==> config.mk <==
export PLATFORM = ihp-sg13g2
export DESIGN_NAME = pipe_hazard_ctrl
export DESIGN_NICKNAME = d
export VERILOG_FILES = /design/src/rtl/pipe_hazard_ctrl.sv
export SDC_FILE = /design/constraint.sdc
export NUM_CORES = 1
export LEC_CHECK = 0
export BUFFER_PORTS_ARGS = -buffer_cell sg13g2_buf_2
export CELL_PAD_IN_SITES_DETAIL_PLACEMENT = 0
export CELL_PAD_IN_SITES_GLOBAL_PLACEMENT = 1
export CORE_MARGIN = 20
export CORE_UTILIZATION = 30
export CTS_CLUSTER_DIAMETER = 120
export DETAILED_ROUTE_END_ITERATION = 8
export GPL_TIMING_DRIVEN = 0
export PLACE_DENSITY = 0.65
export SKIP_LAST_GASP = 1
export SYNTH_ARGS = -nofsm -noshare
export SYNTH_HDL_FRONTEND = slang
export SYNTH_SLANG_ARGS = --single-unit
==> constraint.sdc <==
create_clock -name clk -period 3.4 [get_ports clk]
set_input_delay 0.17 -clock clk [delete_from_list [all_inputs] [get_ports clk]]
set_output_delay 0.17 -clock clk [all_outputs]
set_load 0.05 [all_outputs]
==> src/rtl/pipe_hazard_ctrl.sv <==
// rtl/pipe_hazard_ctrl.sv - 5-stage pipeline stall/flush controller with hazard statistics
//
// Purpose: resolves memory freeze, taken-branch flush and load-use bubble
// hazards into per-stage enable/flush controls, and tracks hazard statistics
// plus a sticky data-memory timeout error.
//
// Ports:
//   clk, rst (async, active-low)
//   pause_id, branch_ex, mem_req, mem_ack, clr_cnt   hazard / handshake inputs
//   pc_en, ifid_en, idex_en, exme_en, mewb_en        stage load enables
//   ifid_flush, idex_flush, mewb_flush               bubble insertion (overrides en)
//   mem_err                                          sticky memory timeout
//   stall_cnt, bubble_cnt, flush_cnt                 saturating statistics
module pipe_hazard_ctrl #(
  parameter int TIMEOUT = 16,
  parameter int CNT_W   = 32
) (
  input  logic             clk,
  input  logic             rst,
  input  logic             pause_id,
  input  logic             branch_ex,
  input  logic             mem_req,
  input  logic             mem_ack,
  input  logic             clr_cnt,
  output logic             pc_en,
  output logic             ifid_en,
  output logic             idex_en,
  output logic             exme_en,
  output logic             mewb_en,
  output logic             ifid_flush,
  output logic             idex_flush,
  output logic             mewb_flush,
  output logic             mem_err,
  output logic [CNT_W-1:0] stall_cnt,
  output logic [CNT_W-1:0] bubble_cnt,
  output logic [CNT_W-1:0] flush_cnt
);

  localparam logic [7:0] TIMEOUT_C = 8'(TIMEOUT);

  typedef enum logic [1:0] {ST_RUN, ST_MWAIT, ST_HALT} state_t;

  state_t           r_state, w_state_nxt;
  logic [7:0]       r_wait_cnt, w_wait_nxt;
  logic             r_mem_err;
  logic [CNT_W-1:0] r_stall_cnt, r_bubble_cnt, r_flush_cnt;
  logic             w_active, w_branch, w_loaduse;

  always_comb begin
    w_state_nxt = r_state;
    w_wait_nxt  = r_wait_cnt;
    w_active    = 1'b0;
    w_branch    = 1'b0;
    w_loaduse   = 1'b0;
    pc_en       = 1'b1;
    ifid_en     = 1'b1;
    idex_en     = 1'b1;
    exme_en     = 1'b1;
    mewb_en     = 1'b1;
    ifid_flush  = 1'b0;
    idex_flush  = 1'b0;
    mewb_flush  = 1'b0;

    case (r_state)
      ST_RUN, ST_MWAIT: begin
        w_active = 1'b1;
        if (mem_req && !mem_ack) begin
          // Freeze: hold everything up to EX/ME, let WB retire once, then bubble.
          pc_en      = 1'b0;
          ifid_en    = 1'b0;
          idex_en    = 1'b0;
          exme_en    = 1'b0;
          mewb_flush = 1'b1;
          w_wait_nxt = r_wait_cnt + 8'd1;
          if (w_wait_nxt == TIMEOUT_C) begin
            w_state_nxt = ST_HALT;
          end else begin
            w_state_nxt = ST_MWAIT;
          end
        end else begin
          // Ack or dropped request releases; this cycle uses normal priority.
          w_wait_nxt  = 8'd0;
          w_state_nxt = ST_RUN;
          if (branch_ex) begin
            w_branch   = 1'b1;
            ifid_flush = 1'b1;
            idex_flush = 1'b1;
          end else if (pause_id) begin
            w_loaduse  = 1'b1;
            pc_en      = 1'b0;
            ifid_en    = 1'b0;
            idex_flush = 1'b1;
          end
        end
      end
      ST_HALT: begin
        pc_en   = 1'b0;
        ifid_en = 1'b0;
        idex_en = 1'b0;
        exme_en = 1'b0;
        mewb_en = 1'b0;
      end
      default: begin
        w_state_nxt = ST_RUN;
        w_wait_nxt  = 8'd0;
      end
    endcase

    // Reset forces bubbles into every stage regardless of state.
    if (!rst) begin
      pc_en      = 1'b0;
      ifid_en    = 1'b0;
      idex_en    = 1'b0;
      exme_en    = 1'b0;
      mewb_en    = 1'b0;
      ifid_flush = 1'b1;
      idex_flush = 1'b1;
      mewb_flush = 1'b1;
    end
  end

  always_ff @(posedge clk or negedge rst) begin
    if (!rst) begin
      r_state      <= ST_RUN;
      r_wait_cnt   <= 8'd0;
      r_mem_err    <= 1'b0;
      r_stall_cnt  <= '0;
      r_bubble_cnt <= '0;
      r_flush_cnt  <= '0;
    end else begin
      r_state    <= w_state_nxt;
      r_wait_cnt <= w_wait_nxt;
      if (w_state_nxt == ST_HALT) begin
        r_mem_err <= 1'b1;
      end
      if (clr_cnt) begin
        r_stall_cnt  <= '0;
        r_bubble_cnt <= '0;
        r_flush_cnt  <= '0;
      end else begin
        if (w_active && !pc_en && !(&r_stall_cnt)) begin
          r_stall_cnt <= r_stall_cnt + CNT_W'(1);
        end
        if (w_loaduse && !(&r_bubble_cnt)) begin
          r_bubble_cnt <= r_bubble_cnt + CNT_W'(1);
        end
        if (w_branch && !(&r_flush_cnt)) begin
          r_flush_cnt <= r_flush_cnt + CNT_W'(1);
        end
      end
    end
  end

  assign mem_err    = r_mem_err;
  assign stall_cnt  = r_stall_cnt;
  assign bubble_cnt = r_bubble_cnt;
  assign flush_cnt  = r_flush_cnt;

endmodule

==> reports/metrics.yaml <==
clocking:
  clockBufferDepth: 2
  clkLatencyLatePin_ns: 0.32
  clk_pin_slew_ns: 0.03
  cts.sinks: 107
  clockRootBuffer: "buf_8"
  cts_setup_buffers: 0
  cts_hold_buf: 0
  ctsResizeCount: 0
  cts_tree: "built"
  cts_buffers: 17
  htree_levels: 4
hold_path:
  hold_path_depth: 4
  hp-start: "clr_cnt"
  hp-class: "in -> reg"
sta:
  setup_tns_ns: 0
  period_needed_ns: 1.86
  hold_slack_ns: 0.188
  tightestPinTransition_ns: 0.350
  skew_ns: 0.0202
  drv_fanout: 1
  hold_viol: 0
  final-max-slew-violation-count: 0
  finalSetupViolations: 0
  rsz0062_at_grt: "false"
  fmax_ghz: 0.536
  fin_crit_sh: 0.548
  slew_headroom: 0.860
synth:
  synth_comb_area_leader: "simple AND/OR/NAND/NOR gates"
  synth_cell_types: 31
  synth_nets: 739
  yosys_warnings: 1
  synth_compound_area_frac: 0.0881
  synth_area_sq_um: 11500
  ys_ff_latch: 107
  seq_area_frac_synth: 0.455
  syn_area_per_cell_sq_um: 15.7
  synth_cells: 732
  synth-xor-area-share: 0.00252
  synth_mux_area_frac: 0.0709
  synth-simple-area-share: 0.331
routing:
  routed_wl_microns: 28500
  drtIter0Drc: 296
  num_vias: 5710
  dr_wl_metal4_microns: 137
  metal2Wirelength_microns: 15200
  ant_nets: 0
  via_per_inst: 6.26
  wl_per_cell_microns: 31.2
  wl_metal3_microns: 13200
  routed.top_layer: "Metal4"
  remaining_drc_errors: 0
  dr.pass1.iters: 4
placed_design:
  io_buffers: 110
  gp_congestion: 0.493
  detailed_place_hpwl_microns: 22200
cells_and_area:
  nets: 916
  drive_gt1_frac: 0.171
  final_util: 0.362
  fillers: 2475
  antenna_cells: 0
  area_growth_pct: 18.4
grt:
  grt_pass1_wl_microns: 43000
  grt_start_max_net_pins: 17
  first_global_vias: 6039
  overflow: 0
  grt_usage: 0.0684
  antenna_found_initial: 0
critical_path:
  worst-setup-path-type: "reg -> reg"
  r2r_cells: 7
  start_kind: "flop"
  reg2reg_from: "bubble_cnt[7]$_DFFE_PN0P_"
  cp-end-kind: "flop"
  cp_top_family: "simple AND/OR/NAND/NOR gates"
  cp_num_buf_inv: 2
  cp_max_fo: 8
  path_depth: 7
  max_stage_delay_ns: 0.31
  critPathLaunch: "bubble_cnt[7]$_DFFE_PN0P_"
  worstPathArrival_ns: 2.06
  cp.required_ns: 3.59
  slowest_stage: "nand4_1"
  path_cells: "nand4_1, nor4_2, nand4_1, buf_4, buf_1, nor4_2, mux2_1"
die:
  pin_count: 112
  core_area_sq_um: 37700
  taps: 0
  dieArea_sq_um: 55600
  die_h_microns: 236
  die_w_microns: 236
  num_rows: 51
  initial_core_util: 0.306
power_and_ir_drop:
  share_comb_of_total_power: 0.039
  p_int_mw: 2.45
  leakage_nw: 1550
  pwr_density_cell_nw_per_um2: 215
  seqPwrFrac: 0.585
  switching_share: 0.165
  pwr-share-clk: 0.376
  switching_power_mw: 0.483
  vdd_ir_drop_max_mv: 2.22
status:
  violations: "fanout limit"
  status: "complete, but fails checks"
flow_run:
  cap_violations: 0
==> synth_stat cells, drive strengths merged <==
| cell | number | area [sq um] |
|---|---|---|
| dfrbpq | 107 | 5240 |
| nor2 | 75 | 544 |
| o21ai | 54 | 490 |
| a21oi | 51 | 463 |
| buf | 49 | 399 |
| mux2 | 45 | 816 |
| nand2 | 42 | 305 |
| nor2b | 39 | 357 |
| inv | 37 | 201 |
| nand3 | 37 | 336 |
| nor3 | 37 | 401 |
| or3 | 35 | 445 |
| nand4 | 33 | 359 |
| nor4 | 29 | 403 |
| and4 | 18 | 261 |
| and2 | 14 | 127 |
| and3 | 7 | 88.9 |
| nand2b | 6 | 59.9 |
| or4 | 5 | 72.6 |
| a21o | 4 | 50.8 |
| or2 | 4 | 36.3 |
| xnor2 | 2 | 29.0 |
| a22oi | 1 | 10.8 |
| nand3b | 1 | 12.7 |
==> metrics by stage <==
step | cell area, sq um | setup WS [ns] | std cells | total power [mW]
4_1_cts | 13600 | 1.49 | 912 | 2.96
2_1_floorplan | 11500 | 1.77 | 732 | 1.79
3_5_place_dp | 12900 | 1.21 | 890 | 1.85
3_3_place_gp | 12500 | 0.850 | 842 | 1.84
5_1_grt | 13600 | 1.37 | 912 | 3.02
6_report | 13600 | 1.54 | 912 | 2.93
==> metal layers <==
| metal | up-vias | GRT usage |
|---|---|---|
| Metal3 | 26 | 0.114 |
| Metal2 | 2647 | 0.165 |
| Metal4 | 0 | 0 |
| Metal1 | 3037 | - |
| Metal5 | - | 0 |
==> placed cells by master (no fill, tap or decap), types with 5 or more instances in the layout <==
cell | Yosys | layout
inv_1 | 37 | 42
nand4_1 | 33 | 33
o21ai_1 | 54 | 54
nor4_2 | 8 | 8
nor3_1 | 28 | 28
nor2_1 | 75 | 75
dfrbpq_1 | 107 | 107
nor3_2 | 9 | 9
and4_1 | 18 | 18
or3_1 | 35 | 35
and2_1 | 14 | 14
buf_2 | 7 | 117
buf_1 | 39 | 87
or4_1 | 5 | 5
nand3_1 | 37 | 37
nand2_1 | 42 | 42
mux2_1 | 45 | 45
nor4_1 | 21 | 21
nor2b_1 | 38 | 38
and3_1 | 7 | 7
buf_16 | 0 | 16
nand2b_1 | 5 | 5
a21oi_1 | 51 | 51
==> cell type report <==
class | count | area, sq um | area share
multi-input cells | 539 | 5670 | 0.416
flip-flops and latches | 107 | 5240 | 0.384
repair buffers | 158 | 1350 | 0.0987
clock buffers | 17 | 749 | 0.0550
plain buffers | 49 | 399 | 0.0293
inverters | 37 | 201 | 0.0148
clock inverters | 5 | 27.2 | 0.00200
==> kinds of logic after synthesis <==
family	after synthesis
AOI/OAI and AO/OA	110
xor gates and xnor gates	2
buffers and inverters	86
DFF	107
muxes	45
and+or+nand+nor	382
==> state kept, by name, indices dropped and copies added, names as in the netlist <==
signal      count
mem_err         1
bubble_cnt     32
stall_cnt      32
flush_cnt      32
r_state         2
r_wait_cnt      8
==> power by group through the flow <==
stage | Clock, mW | Sequential (mW) | Combinational, mW
floorplan | 0 | 1.74 | 0.0490
global placement | 0 | 1.74 | 0.107
detailed placement | 0 | 1.73 | 0.120
CTS | 1.13 | 1.71 | 0.120
global route | 1.18 | 1.71 | 0.130
finish | 1.10 | 1.72 | 0.116
==> worst min-delay path: stages <==
cell and delay, ns:
buf_1 0.07, buf_1 0.09, or4_1 0.09, o21ai_1 0.04
==> final timing paths <==
path                                              endpoint  slack, ns
worst max-delay path            bubble_cnt[29]$_DFFE_PN0P_       1.54
worst min-delay path            bubble_cnt[23]$_DFFE_PN0P_       0.19
worst max register to register  bubble_cnt[29]$_DFFE_PN0P_       1.54
worst min register to register         mem_err$_DFFE_PN0P_       0.31
max in group asynchronous       bubble_cnt[10]$_DFFE_PN0P_       2.45
min in group asynchronous        flush_cnt[25]$_DFFE_PN0P_       0.31
No activity file was read; power rests on OpenSTA's default activity.
